This design was run with a modified .lib file in place of the original IHP SG13G2 PDK's. Gate delays, capacitances and power were changed (see the excerpt below), so these are not the results of the original IHP SG13G2. The PDK's .lef, .gds and wire RC files are unchanged.

## src/rtl/instr_fetch.sv

```systemverilog
// rtl/instr_fetch.sv - two-word instruction fetch unit with pc redirect and discard of in-flight reads
module instr_fetch #(
    parameter logic [7:0] RESET_PC = 8'd0
) (
    input  logic        clk,
    input  logic        reset,
    output logic [7:0]  mem_address,
    output logic        mem_rwn,
    output logic        mem_start,
    input  logic        mem_ready,
    input  logic [15:0] mem_data,
    input  logic        pc_load,
    input  logic [7:0]  pc_target,
    output logic        instr_valid,
    output logic [31:0] instr,
    output logic [7:0]  instr_pc,
    input  logic        instr_accept
);

    typedef enum logic [2:0] {
        REQ_HI  = 3'd0,
        WAIT_HI = 3'd1,
        REQ_LO  = 3'd2,
        WAIT_LO = 3'd3,
        HOLD    = 3'd4
    } state_t;

    state_t      state, state_nx;
    logic [7:0]  pc, pc_nx;
    logic [7:0]  target, target_nx;
    logic [15:0] hi, hi_nx;
    logic [15:0] lo, lo_nx;
    logic        discard, discard_nx;
    logic        lo_phase;
    logic        req_phase;

    // State register; reset returns to a clean fetch at RESET_PC.
    always_ff @(posedge clk or negedge reset) begin
        if (!reset) begin
            state   <= REQ_HI;
            pc      <= RESET_PC;
            target  <= RESET_PC;
            hi      <= 16'd0;
            lo      <= 16'd0;
            discard <= 1'b0;
        end else begin
            state   <= state_nx;
            pc      <= pc_nx;
            target  <= target_nx;
            hi      <= hi_nx;
            lo      <= lo_nx;
            discard <= discard_nx;
        end
    end

    // Next-state: walk the two reads, hold for the decoder, honour redirects.
    // A read already accepted by memory cannot be cancelled, so a redirect in a
    // WAIT state is parked in target and the returning word is thrown away.
    always_comb begin
        state_nx   = state;
        pc_nx      = pc;
        target_nx  = target;
        hi_nx      = hi;
        lo_nx      = lo;
        discard_nx = discard;
        case (state)
            REQ_HI, REQ_LO: begin
                if (pc_load) begin
                    pc_nx    = pc_target;
                    state_nx = REQ_HI;
                end else if (mem_ready) begin
                    state_nx = (state == REQ_HI) ? WAIT_HI : WAIT_LO;
                end
            end
            WAIT_HI, WAIT_LO: begin
                if (mem_ready) begin
                    if (discard || pc_load) begin
                        pc_nx      = pc_load ? pc_target : target;
                        discard_nx = 1'b0;
                        state_nx   = REQ_HI;
                    end else if (state == WAIT_HI) begin
                        hi_nx    = mem_data;
                        state_nx = REQ_LO;
                    end else begin
                        lo_nx    = mem_data;
                        state_nx = HOLD;
                    end
                end else if (pc_load) begin
                    target_nx  = pc_target;
                    discard_nx = 1'b1;
                end
            end
            HOLD: begin
                if (pc_load) begin
                    pc_nx    = pc_target;
                    state_nx = REQ_HI;
                end else if (instr_accept) begin
                    pc_nx    = pc + 8'd2;
                    state_nx = REQ_HI;
                end
            end
            default: state_nx = REQ_HI;
        endcase
    end

    // Outputs: request only into an idle memory and never on a redirect cycle.
    always_comb begin
        lo_phase    = (state == REQ_LO) || (state == WAIT_LO);
        req_phase   = (state == REQ_HI) || (state == REQ_LO);
        mem_address = lo_phase ? (pc + 8'd1) : pc;
        mem_rwn     = 1'b1;
        mem_start   = reset && req_phase && mem_ready && !pc_load;
        instr_valid = (state == HOLD);
        instr       = {hi, lo};
        instr_pc    = pc;
    end

endmodule

```

## config.mk

```make
export PLATFORM = ihp-sg13g2
export DESIGN_NAME = instr_fetch
export DESIGN_NICKNAME = d
export VERILOG_FILES = /design/src/rtl/instr_fetch.sv
export SDC_FILE = /design/constraint.sdc
export NUM_CORES = 1
export LEC_CHECK = 0
export BUFFER_PORTS_ARGS = -buffer_cell sg13g2_buf_2
export CAP_MARGIN = 15
export CELL_PAD_IN_SITES_DETAIL_PLACEMENT = 1
export CELL_PAD_IN_SITES_GLOBAL_PLACEMENT = 2
export CORE_MARGIN = 20
export CORE_UTILIZATION = 38
export CTS_CLUSTER_SIZE = 8
export DETAILED_ROUTE_END_ITERATION = 7
export GPL_TIMING_DRIVEN = 0
export LIB_FILES = /design/modified/sg13g2_stdcell_typ_1p20V_25C.lib
export PLACE_DENSITY_LB_ADDON = 0.15
export SYNTH_ARGS = -nofsm -noshare
export SYNTH_HDL_FRONTEND = slang
export SYNTH_SLANG_ARGS = --single-unit
```

## constraint.sdc

```tcl
create_clock -name clk -period 1.32 [get_ports clk]
set_input_delay 0.264 -clock clk [delete_from_list [all_inputs] [get_ports clk]]
set_output_delay 0.264 -clock clk [all_outputs]
set_load 0.03 [all_outputs]
```

## ihp-sg13g2_excerpts/config.mk

```make
# From ihp-sg13g2/config.mk (excerpt)
# The design's config.mk overrides what is set with ?=.
export DONT_USE_CELLS += \
sg13g2_lgcp_1 \
sg13g2_sighold \
sg13g2_slgcp_1 \
sg13g2_dfrbp_2
export IO_PLACER_V ?= Metal2
export IO_PLACER_H ?= Metal3
export MIN_ROUTING_LAYER    ?= Metal2
export MAX_ROUTING_LAYER    ?= Metal5
```

## ihp-sg13g2_excerpts/tech.lef

```lef
# From ihp-sg13g2/lef/sg13g2_tech.lef (excerpt)
LAYER Metal1
  TYPE ROUTING ;
  DIRECTION HORIZONTAL ;
  PITCH 0.42 ;
  WIDTH 0.16 ;
END Metal1
LAYER Metal2
  TYPE ROUTING ;
  DIRECTION VERTICAL ;
  PITCH 0.48 ;
  WIDTH 0.20 ;
END Metal2
LAYER Metal3
  TYPE ROUTING ;
  DIRECTION HORIZONTAL ;
  PITCH 0.42 ;
  WIDTH 0.20 ;
END Metal3
LAYER Metal4
  TYPE ROUTING ;
  DIRECTION VERTICAL ;
  PITCH 0.48 ;
  WIDTH 0.20 ;
END Metal4
LAYER Metal5
  TYPE ROUTING ;
  DIRECTION HORIZONTAL ;
  PITCH 0.42 ;
  WIDTH 0.20 ;
END Metal5
# From ihp-sg13g2/lef/sg13g2_stdcell.lef (excerpt)
SITE CoreSite
  CLASS CORE ;
  SIZE 0.48 BY 3.78 ;
END CoreSite
```

## ihp-sg13g2_excerpts/setRC.tcl

```tcl
# From ihp-sg13g2/setRC.tcl (excerpt)
# Resistance in kohm and capacitance in pF, per um of wire. Final timing uses extracted values instead.
set_layer_rc -layer Metal2 -resistance 2.53519E-03 -capacitance 1.69121E-04
set_layer_rc -layer Metal3 -resistance 1.54329E-03 -capacitance 1.82832E-04
set_layer_rc -layer Metal4 -resistance 6.31424E-04 -capacitance 1.66454E-04
set_layer_rc -layer Metal5 -resistance 6.84051E-04 -capacitance 8.57431E-05
set_wire_rc -signal -resistance 2.07259E-03 -capacitance 1.73072E-04
set_wire_rc -clock -resistance 2.48603E-03 -capacitance 1.44812E-04
```

## ihp-sg13g2_excerpts/modified/cells.lib

```liberty
/* modified .lib: these are not the original PDK's values */
/* An excerpt, not the whole library; the values are the modified ones that the flow read. Cells:
   for some kinds of gate, the type with the most total area after synthesis of run 1. Some cells of
   the worst setup path after synthesis of run 1 are included. Delay tables are given for some arcs
   of that path, cut to the rows and columns near its slews and loads. Further tables are examples,
   with their first few index points only. Everything else is left out. */
/* /design/modified/sg13g2_stdcell_typ_1p20V_25C.lib (modified) */
library (sg13g2_stdcell_typ_1p20V_25C) {
  delay_model : table_lookup;
  capacitive_load_unit (1,pf);
  leakage_power_unit : "1pW";
  time_unit : "1ns";
  voltage_unit : "1V";
  nom_voltage : 1.2;
  power_lut_template (POWER_7x7ds1) {
    variable_1 : input_transition_time;
    variable_2 : total_output_net_capacitance;
  }
  lu_table_template (TIMING_DELAY_7x7ds1) {
    variable_1 : input_net_transition;
    variable_2 : total_output_net_capacitance;
  }
  power_lut_template (passive_POWER_7x1ds1) {
    variable_1 : input_transition_time;
  }
  cell (sg13g2_a21oi_1) {
    area : 9.072;
    cell_leakage_power : 209.493;
    pin (Y) {
      direction : "output";
      function : "!((A1*A2)+B1)";
      timing () {
        related_pin : "A1";
        timing_sense : negative_unate;
        timing_type : combinational;
        cell_rise (TIMING_DELAY_7x7ds1) {
          index_1 ("0.0186, 0.0966, 0.174");
          index_2 ("0.001, 0.0234, 0.039");
          values ( \
            "0.0253315, 0.0964996, 0.145117", \
            "0.0392298, 0.114027, 0.162874", \
            "0.0468378, 0.128764, 0.178232" \
          );
        }
      }
    }
    pin (A1) {
      direction : "input";
      capacitance : 0.00310434;
    }
    pin (A2) {
      direction : "input";
      capacitance : 0.00314097;
    }
    pin (B1) {
      direction : "input";
      capacitance : 0.00296464;
    }
  }
  cell (sg13g2_and2_1) {
    area : 9.072;
    pin (X) {
      direction : "output";
      function : "(A*B)";
      timing () {
        related_pin : "B";
        timing_sense : positive_unate;
        timing_type : combinational;
        cell_rise (TIMING_DELAY_7x7ds1) {
          index_1 ("0.0186, 0.0966");
          index_2 ("0.001, 0.0234");
          values ( \
            "0.0488964, 0.0963978", \
            "0.0702296, 0.118276" \
          );
        }
      }
    }
    pin (A) {
      direction : "input";
      capacitance : 0.00282224;
    }
    pin (B) {
      direction : "input";
      capacitance : 0.00281509;
    }
  }
  cell (sg13g2_and2_2) {
    area : 10.8864;
    pin (X) {
      direction : "output";
      function : "(A*B)";
      timing () {
        related_pin : "B";
        timing_sense : positive_unate;
        timing_type : combinational;
        cell_rise (TIMING_DELAY_7x7ds1) {
          index_1 ("0.0186, 0.0966");
          index_2 ("0.001, 0.0468");
          values ( \
            "0.0596034, 0.11331", \
            "0.0827903, 0.136984" \
          );
        }
      }
    }
    pin (A) {
      direction : "input";
      capacitance : 0.00281789;
    }
    pin (B) {
      direction : "input";
      capacitance : 0.00283407;
    }
  }
  cell (sg13g2_and4_2) {
    area : 16.3296;
    cell_leakage_power : 343.196;
    pin (X) {
      direction : "output";
      function : "(A*B*C*D)";
      timing () {
        related_pin : "C";
        timing_sense : positive_unate;
        timing_type : combinational;
        cell_rise (TIMING_DELAY_7x7ds1) {
          index_1 ("0.0186, 0.0966, 0.174");
          index_2 ("0.001, 0.0468");
          values ( \
            "0.11323, 0.181339", \
            "0.133241, 0.201852", \
            "0.149406, 0.218811" \
          );
        }
      }
    }
    pin (A) {
      direction : "input";
      capacitance : 0.00263477;
    }
    pin (B) {
      direction : "input";
      capacitance : 0.00276676;
    }
    pin (C) {
      direction : "input";
      capacitance : 0.00276433;
    }
    pin (D) {
      direction : "input";
      capacitance : 0.00277178;
    }
  }
  cell (sg13g2_buf_8) {
    area : 23.5872;
    cell_leakage_power : 852.009;
    pin (X) {
      direction : "output";
      function : "A";
      timing () {
        related_pin : "A";
        timing_sense : positive_unate;
        timing_type : combinational;
        cell_rise (TIMING_DELAY_7x7ds1) {
          index_1 ("0.0186, 0.0966, 0.174");
          index_2 ("0.001, 0.1872");
          values ( \
            "0.0346396, 0.0798008", \
            "0.0580807, 0.103971", \
            "0.0733311, 0.120439" \
          );
        }
      }
    }
    pin (A) {
      direction : "input";
      capacitance : 0.00736657;
    }
  }
  cell (sg13g2_dfrbpq_1) {
    area : 48.9888;
    cell_leakage_power : 719.828;
    pin (Q) {
      direction : "output";
      function : "IQ";
      timing () {
        related_pin : "CLK";
        timing_sense : non_unate;
        timing_type : rising_edge;
        cell_rise (TIMING_DELAY_7x7ds1) {
          index_1 ("0.0186, 0.0966, 0.174");
          index_2 ("0.039, 0.0648, 0.108");
          values ( \
            "0.172167, 0.218882, 0.296585", \
            "0.197037, 0.24352, 0.321274", \
            "0.213636, 0.260112, 0.337841" \
          );
        }
      }
    }
    pin (CLK) {
      direction : "input";
      capacitance : 0.00340671;
      internal_power () {
        rise_power (passive_POWER_7x1ds1) {
          index_1 ("0.0186, 0.0966");
          values ( \
            "0.0161283, 0.0155643" \
          );
        }
      }
    }
    pin (D) {
      direction : "input";
      capacitance : 0.00174613;
    }
    pin (RESET_B) {
      direction : "input";
      capacitance : 0.00625659;
    }
    ff (IQ,IQN) {
      clear : "RESET_B'";
      clocked_on : "CLK";
      next_state : "D";
    }
  }
  cell (sg13g2_inv_1) {
    area : 5.4432;
    cell_leakage_power : 73.7137;
    pin (Y) {
      direction : "output";
      function : "!(A)";
      timing () {
        related_pin : "A";
        timing_sense : negative_unate;
        timing_type : combinational;
        cell_rise (TIMING_DELAY_7x7ds1) {
          index_1 ("0.0186, 0.0966, 0.174");
          index_2 ("0.001, 0.0234");
          values ( \
            "0.0135727, 0.056032", \
            "0.02629, 0.0840701", \
            "0.0326431, 0.10628" \
          );
        }
      }
    }
    pin (A) {
      direction : "input";
      capacitance : 0.00355564;
    }
  }
  cell (sg13g2_mux2_1) {
    area : 18.144;
    cell_leakage_power : 234.022;
    pin (X) {
      direction : "output";
      function : "(!S*A0)+(S*A1)";
      timing () {
        related_pin : "A0";
        timing_sense : positive_unate;
        timing_type : combinational;
        cell_rise (TIMING_DELAY_7x7ds1) {
          index_1 ("0.0186, 0.0966");
          index_2 ("0.001, 0.0234, 0.039");
          values ( \
            "0.0404365, 0.076582, 0.0993018", \
            "0.0586134, 0.0949291, 0.117698" \
          );
        }
      }
      internal_power () {
        related_pin : "S";
        rise_power (POWER_7x7ds1) {
          index_1 ("0.0186, 0.0966, 0.174");
          index_2 ("0.001, 0.0234, 0.039");
          values ( \
            "0.010166, 0.0105923, 0.0106231", \
            "0.0100637, 0.0104683, 0.0105337", \
            "0.0100287, 0.0103541, 0.0104231" \
          );
        }
      }
    }
    pin (A0) {
      direction : "input";
      capacitance : 0.00286397;
    }
    pin (A1) {
      direction : "input";
      capacitance : 0.00297115;
    }
    pin (S) {
      direction : "input";
      capacitance : 0.00520182;
    }
  }
  cell (sg13g2_nand2_1) {
    area : 7.2576;
    cell_leakage_power : 164.929;
    pin (Y) {
      direction : "output";
      function : "!(A*B)";
      timing () {
        related_pin : "A";
        timing_sense : negative_unate;
        timing_type : combinational;
        cell_rise (TIMING_DELAY_7x7ds1) {
          index_1 ("0.0186, 0.0966, 0.174");
          index_2 ("0.001, 0.0234");
          values ( \
            "0.0129493, 0.0495104", \
            "0.0249122, 0.0738224", \
            "0.0308822, 0.0930856" \
          );
        }
      }
    }
    pin (A) {
      direction : "input";
      capacitance : 0.00349198;
    }
    pin (B) {
      direction : "input";
      capacitance : 0.00360353;
    }
  }
  cell (sg13g2_nor2_1) {
    area : 7.2576;
    cell_leakage_power : 92.8743;
    pin (Y) {
      direction : "output";
      function : "!(A+B)";
    }
    pin (A) {
      direction : "input";
      capacitance : 0.00255417;
    }
    pin (B) {
      direction : "input";
      capacitance : 0.00245201;
    }
  }
  cell (sg13g2_nor2b_2) {
    area : 12.7008;
    pin (Y) {
      direction : "output";
      function : "!(A+!B_N)";
      timing () {
        related_pin : "B_N";
        timing_sense : positive_unate;
        timing_type : combinational;
        cell_rise (TIMING_DELAY_7x7ds1) {
          index_1 ("0.0186, 0.0966");
          index_2 ("0.001, 0.0468, 0.078");
          values ( \
            "0.0620603, 0.169046, 0.239986", \
            "0.0921014, 0.19918, 0.270346" \
          );
        }
      }
    }
    pin (A) {
      direction : "input";
      capacitance : 0.00476419;
    }
    pin (B_N) {
      direction : "input";
      capacitance : 0.00225159;
    }
  }
  cell (sg13g2_o21ai_1) {
    area : 9.072;
    cell_leakage_power : 239.35;
    pin (Y) {
      direction : "output";
      function : "!((A1+A2)*B1)";
      timing () {
        related_pin : "A1";
        timing_sense : negative_unate;
        timing_type : combinational;
        cell_rise (TIMING_DELAY_7x7ds1) {
          index_1 ("0.0186, 0.0966, 0.174");
          index_2 ("0.001, 0.0234, 0.039");
          values ( \
            "0.0360944, 0.120759, 0.178731", \
            "0.0514881, 0.138257, 0.196383", \
            "0.0614974, 0.153233, 0.211571" \
          );
        }
      }
      internal_power () {
        related_pin : "B1";
        rise_power (POWER_7x7ds1) {
          index_1 ("0.0186, 0.0966, 0.174");
          index_2 ("0.001, 0.0234");
          values ( \
            "0.00246838, 0.00321691", \
            "0.00224484, 0.0028729", \
            "0.00246096, 0.00266206" \
          );
        }
      }
    }
    pin (A1) {
      direction : "input";
      capacitance : 0.00367499;
    }
    pin (A2) {
      direction : "input";
      capacitance : 0.00364125;
    }
    pin (B1) {
      direction : "input";
      capacitance : 0.0034985;
    }
  }
  cell (sg13g2_or2_1) {
    area : 9.072;
    cell_leakage_power : 157.406;
    pin (X) {
      direction : "output";
      function : "(A+B)";
      timing () {
        related_pin : "A";
        timing_sense : positive_unate;
        timing_type : combinational;
        cell_rise (TIMING_DELAY_7x7ds1) {
          index_1 ("0.0186, 0.0966");
          index_2 ("0.001, 0.0234");
          values ( \
            "0.0281833, 0.0611705", \
            "0.0467652, 0.080014" \
          );
        }
      }
    }
    pin (A) {
      direction : "input";
      capacitance : 0.00301187;
    }
    pin (B) {
      direction : "input";
      capacitance : 0.00280249;
    }
  }
  cell (sg13g2_tiehi) {
    area : 7.2576;
    cell_leakage_power : 98.7124;
    pin (L_HI) {
      direction : "output";
      function : "1";
    }
  }
  cell (sg13g2_xnor2_1) {
    area : 14.5152;
    pin (Y) {
      direction : "output";
      function : "!(A^B)";
      timing () {
        related_pin : "B";
        timing_sense : non_unate;
        timing_type : combinational;
        cell_rise (TIMING_DELAY_7x7ds1) {
          index_1 ("0.0186, 0.0966");
          index_2 ("0.0234, 0.039");
          values ( \
            "0.10272, 0.154033", \
            "0.123247, 0.174726" \
          );
        }
      }
    }
    pin (A) {
      direction : "input";
      capacitance : 0.00685858;
    }
    pin (B) {
      direction : "input";
      capacitance : 0.00620774;
    }
  }
  cell (sg13g2_xor2_1) {
    area : 14.5152;
    cell_leakage_power : 177.424;
    pin (X) {
      direction : "output";
      function : "(A^B)";
    }
    pin (A) {
      direction : "input";
      capacitance : 0.00700923;
    }
    pin (B) {
      direction : "input";
      capacitance : 0.00626544;
    }
  }
}
```

The following results are with the modified .lib, not the original.
== After elaboration in Yosys (flattened, before gate mapping) ==
Cells that the tools add are included.

* Register bits: 52
* Output and inout bits: 51

* Add/sub/neg operators: 2
* Equal/unequal tests: 10
* Multiplexer cells: 20
* Bitwise operators: 3
* Reductions and logical operators: 18

{| class="wikitable"
|+ Operators by type and width
! kind !! count
|-
| 8-bit 2-to-1 mux || 7
|-
| 8-bit case mux with 3 select lines || 1
|-
| 3-bit 2-to-1 mux || 7
|-
| 3-bit case mux with 3 select lines || 1
|-
| 8-bit by 1-bit adder with 8-bit output, second input constant || 1
|-
| 8-bit by 2-bit adder with 8-bit output, second input constant || 1
|-
| 4-bit AND reduction || 2
|-
| 3-bit by 2-bit == test with 1-bit output, second input constant || 2
|-
| 2-bit inequality test, second input constant || 3
|-
| 3-bit AND reduction || 2
|-
| 5-bit AND reduction || 1
|-
| 2-bit OR reduction || 2
|-
| 3-bit by 1-bit == test with 1-bit output, second input constant || 1
|-
| 3-bit == test, second input constant || 1
|-
| 1-bit logical AND || 3
|-
| 3-bit logical NOT || 1
|-
| 1-bit logical OR || 3
|-
| 1-bit 2-to-1 mux || 3
|-
| 3-bit by 2-bit inequality test with 1-bit output, second input constant || 1
|-
| 3-bit inequality test, second input constant || 1
|-
| 1-bit inverter || 3
|-
| 3-bit nonzero test || 1
|-
| 2-bit 2-to-1 mux || 1
|-
| 2-bit by 1-bit inequality test with 1-bit output, second input constant || 1
|-
| other kinds (3) || 3
|}

== Logic depth before layout (Yosys ltp) ==
Gate-level depths: netlist of run 1.

* Depth after elaboration: 5
* Gate-level depth with buffers: 7

== Least setup slack after synthesis of run 1 ==
Ideal clock, no wire load.

* Path kind: reg-to-output
* Start: register pc[3], in the netlist instr_pc[3]
* End: output port mem_address[7]
* Arrival time: 0.705 ns
* Required time: 1.056 ns
* Setup slack: 0.351 ns
* Cell stages (with the launch flop): 6
* Path through: dfrbpq_1 and4_2 and2_2 and2_1 nor2b_2 xnor2_1

* Cells in the longest elaborated chain, start to end: 2

{| class="wikitable"
|+ Ends and longest elaborated chain
! what !! RTL line !! RTL
|-
| start: declaration || 29 || <nowiki>logic [7:0] pc, pc_nx;</nowiki>
|-
| start signal: assignment || 48 || <nowiki>pc <= pc_nx;</nowiki>
|-
| 8-bit by 1-bit adder with 8-bit output || 110 || <nowiki>mem_address = lo_phase ? (pc + 8'd1) : pc;</nowiki>
|-
| 8-bit 2-to-1 mux || 110 ||
|-
| end: declaration || 7 || <nowiki>output logic [7:0] mem_address,</nowiki>
|}

No other way between the ends.

== Final worst setup path of run 1 ==
Same ends and word-level chain as after synthesis.

== Use of the excerpt's cells after synthesis of run 1 ==
{| class="wikitable"
|+ Cells by type
! library cell !! count !! total area (um2)
|-
| dfrbpq_1 || 52 || 2547.4
|-
| mux2_1 || 38 || 689.5
|-
| o21ai_1 || 21 || 190.5
|-
| buf_8 || 6 || 141.5
|-
| nor2_1 || 19 || 137.9
|-
| a21oi_1 || 13 || 117.9
|-
| nand2_1 || 10 || 72.6
|-
| xor2_1 || 5 || 72.6
|-
| inv_1 || 12 || 65.3
|-
| xnor2_1 || 4 || 58.1
|-
| or2_1 || 4 || 36.3
|-
| nor2b_2 || 2 || 25.4
|-
| and4_2 || 1 || 16.3
|-
| and2_2 || 1 || 10.9
|-
| and2_1 || 1 || 9.1
|-
| tiehi || 1 || 7.3
|-
| types not in the excerpt (16) || 48 || 500.6
|-
| all cells || 238 || 4699.1
|}

== Cell delays on the worst setup path before layout of run 1 ==
Ideal clock, no wire load.

* Path kind: reg-to-output
* Launch clock arrival: 0.0000 ns

{| class="wikitable"
|+ Arc by arc
! library cell !! arc !! transitions !! input transition (ns) !! load capacitance (pF) !! arc delay (ns) !! output arrival (ns)
|-
| dfrbpq_1 || CLK->Q || rise->rise || 0.0000 || 0.0543 || 0.1940 || 0.1940
|-
| and4_2 || C->X || rise->rise || 0.1475 || 0.0124 || 0.1610 || 0.3550
|-
| and2_2 || B->X || rise->rise || 0.0421 || 0.0143 || 0.0822 || 0.4372
|-
| and2_1 || B->X || rise->rise || 0.0348 || 0.0048 || 0.0614 || 0.4986
|-
| nor2b_2 || B_N->Y || rise->rise || 0.0256 || 0.0062 || 0.0770 || 0.5756
|-
| xnor2_1 || B->Y || rise->rise || 0.0388 || 0.0300 || 0.1298 || 0.7053
|}

* Arrival time: 0.7053 ns
* Required time: 1.0560 ns
* Setup slack: 0.3507 ns

The following results are with the modified .lib, not the original.
==> results of run 1 <==
==> cell families (layout without fill, tap and decap cells) <==
family / after synthesis / after routing / synth area share
AO/OA/AOI/OAI: 44 / 44 / 0.09147
flip-flops: 52 / 52 / 0.5421
AND/OR/NAND/NOR: 68 / 68 / 0.1286
XOR/XNOR: 9 / 9 / 0.02780
multiplexers: 38 / 38 / 0.1467
other: 1 / 1 / 0.001544
buffers and inverters: 26 / 134 / 0.06178
==> worst max path at each step <==
stage                            start                       to  depth (start not counted)
6_report       instr_pc[3]$_DFFE_PN0P_           mem_address[7]                          6
5_1_grt        instr_pc[3]$_DFFE_PN0P_           mem_address[7]                          6
4_1_cts        instr_pc[3]$_DFFE_PN0P_           mem_address[7]                          6
3_5_place_dp                   pc_load  instr_pc[2]$_DFFE_PN0P_                          9
3_3_place_gp                     reset                mem_start                          4
2_1_floorplan  instr_pc[3]$_DFFE_PN0P_           mem_address[7]                          5
==> area by class of cell <==
cell class                      instances  share of cell area
Timing Repair Buffer                   95              0.1462
Tie cell                                1            0.001277
Sequential cell                        52              0.4483
Multi-Input combinational cell        159              0.3263
Clock inverter                          4            0.003831
Inverter                               12             0.01149
Buffer                                 14             0.03959
Clock buffer                            9             0.02299
==> metal layers <==
| layer | wire (um) | vias up | track usage |
|---|---|---|---|
| Metal1 | - | 1070 | - |
| Metal2 | 5469 | 946 | 0.1514 |
| Metal3 | 5125 | 8 | 0.1116 |
| Metal4 | 21 | 0 | 0 |
| Metal5 | 0 | - | 0 |
==> per-stage QoR <==
| stage | cell area, um^2 | power, mW |
|---|---|---|
| floorplan | 4699 | 5.085 |
| global placement | 5407 | 5.648 |
| detailed placement | 5530 | 5.693 |
| CTS | 5683 | 6.398 |
| global route | 5683 | 6.562 |
| finish | 5683 | 6.345 |
==> cell usage in the layout, fill, tap and decap left out <==
cell type,netlist,final
nand2b_1,6,6
or2_1,4,4
or3_2,1,1
nor4_1,2,2
mux2_1,38,38
nor2_2,4,4
nand3_1,5,5
nand4_1,1,1
tiehi,1,1
nand2_1,10,10
buf_1,3,20
xnor2_1,4,4
a22oi_1,5,5
nor3_1,6,6
a21o_1,3,3
a221oi_1,2,2
and4_2,1,1
xor2_1,5,5
or3_1,1,1
a21oi_1,13,13
nor2_1,19,19
inv_1,12,16
nand2_2,1,1
buf_2,2,80
o21ai_1,21,21
buf_8,6,6
buf_4,3,12
dfrbpq_1,52,52
nor2b_2,2,2
nor2b_1,3,3
and2_2,1,1
and2_1,1,1
==> flip-flops by register name, indices dropped and copies added, names as in the netlist <==
register / cells
state: 3
lo: 16
discard: 1
target: 8
hi: 16
instr_pc: 8
==> report_power, final <==
part / internal, mW / switching [mW]
logic: 0.678 / 0.794
registers: 3.99 / 0.167
clock network: 0.319 / 0.394
total: 4.99 / 1.36
==> summary.md, run 1 <==
| Metric | Value |
|---|---|
| Setup slack, reg-to-reg | `420 ps` |
| Max stage delay cell, worst path | `dfrbpq_1` |
| Initial antenna violation count | `0` |
| Ys flop type | `dfrbpq_1` |
| CP top delay family | `simple AND/OR/NAND/NOR gates` |
| Worst setup margin | `216.6 ps` |
| Die height | `151.2 um` |
| Cells along the critical path | `and4_2 > and2_2 > and2_1 > nor2b_2 > xnor2_1 > buf_2` |
| H-tree Lvls | `3` |
| WL/cell | `around 31 um` |
| TritonCTS Buffers | `9` |
| Total GRT Usage | `0.06467` |
| Hold Crit Class | `reg2reg` |
| Final cell count without fillers | `roughly 350` |
| Period utilization | `0.8359` |
| Synth Register Bits | `52` |
| GP Congestion | `roughly 0.53` |
| R2R Path Start | `state[2]$_DFFE_PN0P_` |
| Setup crit end kind | `primary output` |
| Post-synth top area cell | `dfrbpq_1` |
| Port Buffers | `78` |
| Power Dens Cells | `roughly 1100 nW/um^2` |
| Final Core Density | `0.4842` |
| Fmax | `0.9063 GHz` |
| Final WL | `10,620 um` |
| Nets | `approximately 370` |
| Post-synthesis sequential area ratio | `0.5421` |
| MaxCap Viol Count | `0` |
| Core ar. | `11,740 um^2` |
| Vias | `2,024` |
| Grt total ovfl | `0` |
| Overall die width | `151.2 um` |
| Post-CTS resize count | `0` |
| Cell with the most instances after synthesis | `dfrbpq_1` |
| First-pass GRT wire length | `16,340 um` |
| Outcome | `finished clean` |
| DRC | `0` |
| Ranking of synthesized cells by area | `dfrbpq_1, mux2_1, o21ai_1, buf_8, nor2_1` |
| Max IR drop VDD | `7564 uV` |
| Detailed Place HPWL | `8520 um` |
| Area Overhead vs Synth | `20.93%` |
| Register area | `between 2000 and 3000 um^2` |
| Routed Antenna Nets | `0` |
| Critical path data required time | `1060 ps` |
| Dpl cells | `333` |
| Num ports | `80` |
| Starting Density | `0.4004` |
| Leading cell types by count after synthesis | `dfrbpq_1, mux2_1, o21ai_1, nor2_1, a21oi_1` |
| Diodes inserted | `0` |
| # rows | `28` |
| Worst R2R End | `hi[10]$_DFFE_PN0P_` |
| Largest net degree at the start of global routing | `9` |
| Worst hold slack | `185.9 ps` |
| CP max stage delay | `170 ps` |
| Syn Inst Count | `238` |
| Post-synth cell types | `32` |
| CTS tree | `built` |
| DR iter-0 viols | `74` |
| Clk pin slew, worst setup/hold paths | `40 ps` |
| Synthesis warning total | `1` |
| Hold buffers post-CTS | `0` |
| Via/cell ratio | `roughly 6` |
| Final setup vio count | `0` |
| CP arrival | `840 ps` |
| Maximum fanout along the worst path | `6` |
| CP Buf/Inv Count | `1` |
| Setup TNS | `0 ps` |
| Avg Synthesized Cell Area | `19.74 um^2` |
| Hold path depth | `1` |
| Tmin final | `1103 ps` |
| Setup Fix Bufs, Post-CTS | `0` |
| Final Skew | `~4.9 ps` |
| Startpoint Class | `flip-flop` |
| RSZ-0062 raised after global routing | `false` |
| Leakage | `just over 600 nW` |
| Max-fanout violation count | `0` |
| CTS Root Cell | `buf_4` |
| Final hold violations | `0` |
| Tap cells | `0` |
| Post-place setup slack | `around 260 ps` |
| Worst-Margin Slew | `between 200 and 250 ps` |
| FILL cells | `approximately 790` |
| Fraction of layout cells with a size suffix above 1 | `0.3121` |
| Hold endpoint | `hi[8]$_DFFE_PN0P_` |
| Worst setup path class | `reg2out` |
| CTS max path bufs | `2` |
| Die area | `22,860 um^2` |
| Length in cells of the worst reg-to-reg path | `9` |
| Vias in the first global route | `2,297` |
| Max-slew headroom | `0.9012` |
| Multi-input logic area | `1854 um^2` |
| Net Count, Synth | `between 200 and 300` |
| Min-delay src | `hi[8]$_DFFE_PN0P_` |
| CTS Sinks | `52` |
| Count of pins over their slew limit | `0` |
| DRT Pass-1 Iters | `4` |
| Top cell type's share of synthesized area | `0.5421` |
| Mapped Area | `4699 um^2` |
| Skew-Pair Late Insertion Delay | `~140 ps` |
(Power assumes the default switching activity.)
==> inputs of run 2 (changes only) <==
--- a/config.mk
+++ b/config.mk
@@ -5,12 +5,13 @@
 export SDC_FILE = /design/constraint.sdc
 export NUM_CORES = 1
 export LEC_CHECK = 0
+export ABC_AREA = 1
 export BUFFER_PORTS_ARGS = -buffer_cell sg13g2_buf_2
 export CAP_MARGIN = 15
 export CELL_PAD_IN_SITES_DETAIL_PLACEMENT = 1
 export CELL_PAD_IN_SITES_GLOBAL_PLACEMENT = 2
 export CORE_MARGIN = 20
-export CORE_UTILIZATION = 38
+export CORE_UTILIZATION = 30
 export CTS_CLUSTER_SIZE = 8
 export DETAILED_ROUTE_END_ITERATION = 7
 export GPL_TIMING_DRIVEN = 0
==> constraint.sdc (replaced) <==
create_clock -name clk -period 1 [get_ports clk]
set_input_delay 0.2 -clock clk [delete_from_list [all_inputs] [get_ports clk]]
set_output_delay 0.2 -clock clk [all_outputs]
set_load 0.03 [all_outputs]
The following results are with the modified .lib, not the original.
==> summary.md, run 2 <==
| Metric | Value |
|---|---|
| Setup crit end kind | `primary output` |
| Clk pin slew, worst setup/hold paths | `30 ps (about the same)` |
| Fin area | `5675 um^2 (-0.13%)` |
| Hold buffers post-CTS | `0 (unchanged)` |
| DR iter-0 viols | `79 (+6.8%)` |
| Mapped Area | `4678 um^2 (-0.46%)` |
| Power Dens Cells | `1471 nW/um^2 (+32%)` |
| Port Buffers | `77 (-1.3%)` |
| Metal3 WL | `5267 um (+2.8%)` |
| Post-synth cell types | `24 (-25%)` |
| Count of pins over their slew limit | `0 (unchanged)` |
| Register area | `2547 um^2 (unchanged)` |
| Post-synth top area cell | `dfrbpq_1` |
| Net Count, Synth | `334 (+25%)` |
| DRT Metal2 WL | `6271 um (+15%)` |
| Critical Path Start | `instr_pc[1]$_DFFE_PN0P_` |
| First-pass GRT wire length | `17,710 um (+8.4%)` |
| Tmin final | `902.8 ps` |
| Post-synthesis mux area share | `0.01552 (-0.1312)` |
| Hold path depth | `2 (+1)` |
| Post-synthesis xor/xnor area fraction | `0.01552 (-0.01228)` |
| Max-fanout violation count | `0 (unchanged)` |
| Total GRT Usage | `0.05913 (-0.005539)` |
| Simple-gate share of the synthesized area | `0.1831 (+0.05452)` |
| Final Skew | `3.015 ps (-1.861 ps)` |
| Area Overhead vs Synth | `21.33%` |
| Vias in the first global route | `2,591 (+13%)` |
| Commonest cells after routing, fill and taps aside | `buf_2, nand2_1, dfrbpq_1` |
| Multi-input logic area | `1738 um^2 (-6.3%)` |
| Compound-gate portion of the synthesized area | `0.1543 (+0.06287)` |
| Max IR drop VDD | `23,900 uV (+220%)` |
| Hold Crit Class | `reg2reg` |
| Final setup vio count | `0 (unchanged)` |
| DRT Pass-1 Iters | `4 (unchanged)` |
| Worst setup path class | `reg2out` |
| Maximum fanout along the worst path | `7 (+1)` |
| Main combinational cell family by area after synthesis | `simple AND/OR/NAND/NOR gates` |
| Setup slack, reg-to-reg | `160 ps (-260 ps)` |
| Min-delay src | `hi[1]$_DFFE_PN0P_` |
| CP arrival | `700 ps (-140 ps)` |
| CTS Sinks | `52 (unchanged)` |
| CTS Root Cell | `buf_4` |
| Worst-Margin Slew | `233.5 ps (-14.18 ps)` |
| DRC | `0 (unchanged)` |
| Outcome | `finished clean` |
| Starting Density | `0.3111 (-0.08938)` |
| Fraction of layout cells with a size suffix above 1 | `0.2542 (-0.05790)` |
| Fmax | `1.108 GHz` |
| Top cell type's share of synthesized area | `0.5446 (+0.002528)` |
| Vias | `2,324 (+15%)` |
| Via/cell ratio | `5.627 (-3.8%)` |
| Length in cells of the worst reg-to-reg path | `10 (+1)` |
| Tap cells | `0 (unchanged)` |
| Ys flop type | `dfrbpq_1` |
| Overall die width | `164.9 um (+9.0%)` |
| Most common cell after layout, fill and taps aside | `buf_2` |
| Detailed Place HPWL | `9258 um (+8.7%)` |
| Largest registers | `hi: 16 flops, lo: 16 flops` |
| Critical path data required time | `800 ps (-260 ps)` |
| Ranking of synthesized cells by area | `dfrbpq_1, nand2_1, o21ai_1, inv_1, a21oi_1` |
| Leakage | `956.0 nW (+54%)` |
| Post-place setup slack | `-23.88 ps (-286.1 ps)` |
| Metal4 WL | `29 um (+38%)` |
| Hold endpoint | `hi[1]$_DFFE_PN0P_` |
| Period utilization | `0.9028` |
| Pwr Total | `8.349 mW (+32%)` |
| TritonCTS Buffers | `9 (unchanged)` |
| R2R Path Start | `state[0]$_DFFE_PN0P_` |
| Synthesis warning total | `1 (unchanged)` |
| Worst hold slack | `174.7 ps (-11.14 ps)` |
| FILL cells | `1,112 (+41%)` |
| Skew-Pair Late Insertion Delay | `130 ps (about the same)` |
| Cell with the most instances after synthesis | `nand2_1` |
| Die area | `27,180 um^2 (+19%)` |
| Diodes inserted | `0 (unchanged)` |
| Syn Inst Count | `305 (+28%)` |
| Avg Synthesized Cell Area | `15.34 um^2 (-22%)` |
| Synth Register Bits | `52 (unchanged)` |
| Leading cell types by count after synthesis | `nand2_1, dfrbpq_1, o21ai_1, inv_1, a21oi_1` |
| Routed Antenna Nets | `0 (unchanged)` |
| Setup TNS | `0 ps (unchanged)` |
| Initial antenna violation count | `0 (unchanged)` |
| CTS tree | `built` |
| Die height | `164.9 um (+9.0%)` |
| Nets | `440 (+18%)` |
| Final WL | `11,570 um (+9.0%)` |
| Dpl cells | `400 (+20%)` |
| # rows | `32 (+14%)` |
| Grt total ovfl | `0 (unchanged)` |
| H-tree Lvls | `3 (unchanged)` |
| Placed cell areas | `5507 um^2 (-0.43%)` |
| Num ports | `80 (unchanged)` |
| Worst setup margin | `97.23 ps (-119.3 ps)` |
| Final Core Density | `0.3774 (-0.1068)` |
| Post-synthesis sequential area ratio | `0.5446 (+0.002528)` |
| WL/cell | `28.01 um (-8.7%)` |
| CTS max path bufs | `2 (unchanged)` |
| Final cell count without fillers | `413 (+19%)` |
| Max-slew headroom | `0.9069 (+0.005655)` |
| GP Congestion | `0.5251 (-1.7%)` |
| Core ar. | `15,040 um^2 (+28%)` |
| Final hold violations | `0 (unchanged)` |
| Largest net degree at the start of global routing | `9 (unchanged)` |
| RSZ-0062 raised after global routing | `false` |
| MaxCap Viol Count | `0 (unchanged)` |
| Worst R2R End | `instr_pc[4]$_DFFE_PN0P_` |
| Startpoint Class | `flip-flop` |
[run 2: cell types whose count changed after synthesis, moves of 8 or more]
cell	previous run	this run
buf_1	3	11
o21ai_1	21	50
nand2_1	10	70
inv_1	12	39
mux2_1	38	4
[run 2: power breakdown]
part | switching (mW) | internal (mW)
clock network | 0.521 | 0.422
registers | 0.243 | 5.25
logic | 1.17 | 0.739
total | 1.93 | 6.41
[run 2: area by class of cell]
class                   count  share of cell area
tie cells                   1            0.001279
inverters                  46             0.04859
plain buffers              12             0.02206
clock buffers               9             0.02302
flip-flops and latches     52              0.4488
clock inverters             4            0.003836
multi-input cells         194              0.3063
repair buffers             95              0.1461
[run 2: worst max-delay path, stage by stage (launching register included)]
cell and delay (ps):
dfrbpq_1 170, nand3_1 110, nor2_2 90, nand3_1 70, nor2b_1 60, buf_2 60
[run 2: logic make-up after synthesis]
kind of cell | count (synthesis)
other cells | 1
compound gates | 76
simple gates | 109
xor+xnor | 5
flops | 52
mux | 4
buf+inv | 58
[run 2: what timing repair did]
item	CTS	global route
gates resized for setup	1	4
setup endpoints to repair	3	3
setup buffers	0	0
cloned	0	0
hold endpoints to repair	0	0
[run 2: how the worst max path moves through the flow]
stage | to | slack (ps)
2_1_floorplan | mem_address[6] | 210
3_3_place_gp | mem_start | -80
3_5_place_dp | instr_pc[7]$_DFFE_PN0P_ | -20
4_1_cts | mem_address[6] | 20
5_1_grt | mem_address[6] | 10
6_report | mem_address[6] | 100
[run 2: per-layer routing]
| layer | track usage | share of wire | vias up |
|---|---|---|---|
| Metal5 | 0 | 0 | - |
| Metal4 | 0 | 0.0025 | 0 |
| Metal3 | 0.09740 | 0.46 | 8 |
| Metal2 | 0.1443 | 0.54 | 1074 |
| Metal1 | - | - | 1242 |
==> inputs of run 3 (changes only) <==
--- a/config.mk
+++ b/config.mk
@@ -8,10 +8,10 @@
 export ABC_AREA = 1
 export BUFFER_PORTS_ARGS = -buffer_cell sg13g2_buf_2
 export CAP_MARGIN = 15
-export CELL_PAD_IN_SITES_DETAIL_PLACEMENT = 1
-export CELL_PAD_IN_SITES_GLOBAL_PLACEMENT = 2
+export CELL_PAD_IN_SITES_DETAIL_PLACEMENT = 0
+export CELL_PAD_IN_SITES_GLOBAL_PLACEMENT = 1
 export CORE_MARGIN = 20
-export CORE_UTILIZATION = 30
+export CORE_UTILIZATION = 37
 export CTS_CLUSTER_SIZE = 8
 export DETAILED_ROUTE_END_ITERATION = 7
 export GPL_TIMING_DRIVEN = 0
The following results are with the modified .lib, not the original.
==> summary.md, run 3 (same netlist as run 2, synthesis figures left out) <==
| Metric | Value |
|---|---|
| Outcome | `finished clean` |
| Overall die width | `152.4 um (-7.5%)` |
| Hold buffers post-CTS | `0 (unchanged)` |
| WL/cell | `25.49 um (-9.0%)` |
| Leakage | `718.4 nW (-25%)` |
| Cells along the critical path | `nand2_1 > nor2b_1 > nand2_1 > a21oi_1 > nand2_1 > o21ai_1 > buf_2` |
| Largest net degree at the start of global routing | `9 (unchanged)` |
| Final WL | `10,530 um (-9.0%)` |
| Setup Fix Bufs, Post-CTS | `0 (unchanged)` |
| Post-CTS resize count | `1 (unchanged)` |
| Total GRT Usage | `0.06303 (+0.003897)` |
| Length in cells of the worst reg-to-reg path | `10 (unchanged)` |
| Nets | `440 (unchanged)` |
| Detailed Place HPWL | `8357 um (-9.7%)` |
| Period utilization | `0.9152 (+0.01238)` |
| Hold path depth | `3 (+1)` |
| WP depth | `7 (+2)` |
| GP Congestion | `0.5289 (+0.72%)` |
| Commonest cells after routing, fill and taps aside | `buf_2, nand2_1, dfrbpq_1` |
| CP Buf/Inv Count | `1 (unchanged)` |
| CTS Root Cell | `buf_4` |
| Placed cell areas | `5507 um^2 (unchanged)` |
| Diodes inserted | `0 (unchanged)` |
| MaxCap Viol Count | `0 (unchanged)` |
| Tmin final | `915.2 ps (+12.38 ps)` |
| First-pass GRT wire length | `16,210 um (-8.5%)` |
| Area Overhead vs Synth | `21.18%` |
| Tap cells | `0 (unchanged)` |
| CTS tree | `built` |
| TritonCTS Buffers | `9 (unchanged)` |
| CP max stage delay | `170 ps (about the same)` |
| Final hold violations | `0 (unchanged)` |
| DRT Pass-1 Iters | `4 (unchanged)` |
| Vias in the first global route | `2,387 (-7.9%)` |
| Most common cell after layout, fill and taps aside | `buf_2` |
| DR iter-0 viols | `81 (+2.5%)` |
| Vias | `2,243 (-3.5%)` |
| Fraction of layout cells with a size suffix above 1 | `0.2494 (-0.004843)` |
| Die area | `23,240 um^2 (-15%)` |
| Initial antenna violation count | `0 (unchanged)` |
| Core ar. | `12,260 um^2 (-18%)` |
| Grt total ovfl | `0 (unchanged)` |
| CP top delay family | `simple AND/OR/NAND/NOR gates` |
| Port Buffers | `77 (unchanged)` |
| Worst-Margin Slew | `208.1 ps (-25.37 ps)` |
| Clk pin slew, worst setup/hold paths | `40 ps (about the same)` |
| Routed Antenna Nets | `0 (unchanged)` |
| Fmax | `1.093 GHz (-1.4%)` |
| Starting Density | `0.3815 (+0.07048)` |
| Maximum fanout along the worst path | `7 (unchanged)` |
| Final Skew | `2.613 ps (-0.4027 ps)` |
| Max IR drop VDD | `14,940 uV (-37%)` |
| Hold Crit Class | `in2reg` |
| Max-fanout violation count | `0 (unchanged)` |
| Fin area | `5668 um^2 (-0.13%)` |
| Final setup vio count | `0 (unchanged)` |
| Die height | `152.4 um (-7.5%)` |
| Largest registers | `hi: 16 flops, lo: 16 flops` |
| Skew-Pair Late Insertion Delay | `140 ps (about the same)` |
| Worst hold slack | `173.2 ps (-1.493 ps)` |
| DRC | `0 (unchanged)` |
| # rows | `29 (-9.4%)` |
| RSZ-0062 raised after global routing | `false` |
| Power Dens Cells | `1467 nW/um^2 (-0.31%)` |
| Num ports | `80 (unchanged)` |
| Max stage delay cell, worst path | `dfrbpq_1` |
| Critical path data required time | `800 ps (about the same)` |
| CP arrival | `720 ps (+20 ps)` |
| Worst setup path class | `reg2out` |
| Max-slew headroom | `0.9170 (+0.01012)` |
| Count of pins over their slew limit | `0 (unchanged)` |
| H-tree Lvls | `3 (unchanged)` |
| Startpoint Class | `flip-flop` |
| CTS Sinks | `52 (unchanged)` |
| Setup crit end kind | `primary output` |
| CTS max path bufs | `2 (unchanged)` |
| Most used cell, CP | `nand2_1` |
| Via/cell ratio | `5.431 (-3.5%)` |
[run 3: changes by cell type in the layout (fill, tap and decap cells not counted)]
cell,before,now
nand2_2,4,3
nor2b_1,5,6
nor2b_2,1,0
nand2_1,69,70
[run 3: worst paths after layout]
check                                             start                      end  slack (ps)
worst max-delay path            instr_pc[1]$_DFFE_PN0P_           mem_address[5]          80
worst min-delay path                       mem_data[12]       lo[12]$_DFFE_PN0P_         170
worst max register to register     state[0]$_DFFE_PN0P_  instr_pc[4]$_DFFE_PN0P_         210
worst min register to register       hi[12]$_DFFE_PN0P_       hi[12]$_DFFE_PN0P_         180
max in group asynchronous                         reset       hi[11]$_DFFE_PN0P_         390
min in group asynchronous                         reset     state[1]$_DFFE_PN0P_         260
[run 3: power breakdown]
group	switching [mW]	total, mW	internal (mW)
clock network	0.516	0.938	0.421
registers	0.238	5.49	5.26
logic	1.15	1.88	0.734
total	1.90	8.31	6.41
[run 3: through the flow]
stage,power (mW),std cells,util,setup slack [ps],TNS (ps)
6_report,8.313,413,0.4623,84.85,0
2_1_floorplan,6.663,305,-,213.1,0
3_3_place_gp,7.409,382,0.4385,-65.21,-65.21
3_5_place_dp,7.453,400,0.4492,-11.74,-18.38
4_1_cts,8.364,413,0.4619,38.60,0
5_1_grt,8.621,413,0.4623,7.643,0
[run 3: tightest hold or removal path, stage by stage]
cell     delay, ps
buf_2           30
inv_1           30
o21ai_1         30
[run 3: layer usage]
| metal | global-route usage | wire length (um) |
|---|---|---|
| Metal4 | 0 | 114 |
| Metal2 | 0.1618 | 5798 |
| Metal3 | 0.09784 | 4615 |
| Metal5 | 0 | 0 |
[run 3: area by class of cell]
class                           instances  area (um^2)
Fill cell                             775         6592
Sequential cell                        52         2547
Multi-Input combinational cell        194         1731
Timing Repair Buffer                   95        829.2
Inverter                               46        275.8
Clock buffer                            9        130.6
Buffer                                 12        125.2
Clock inverter                          4        21.77
Tie cell                                1        7.258
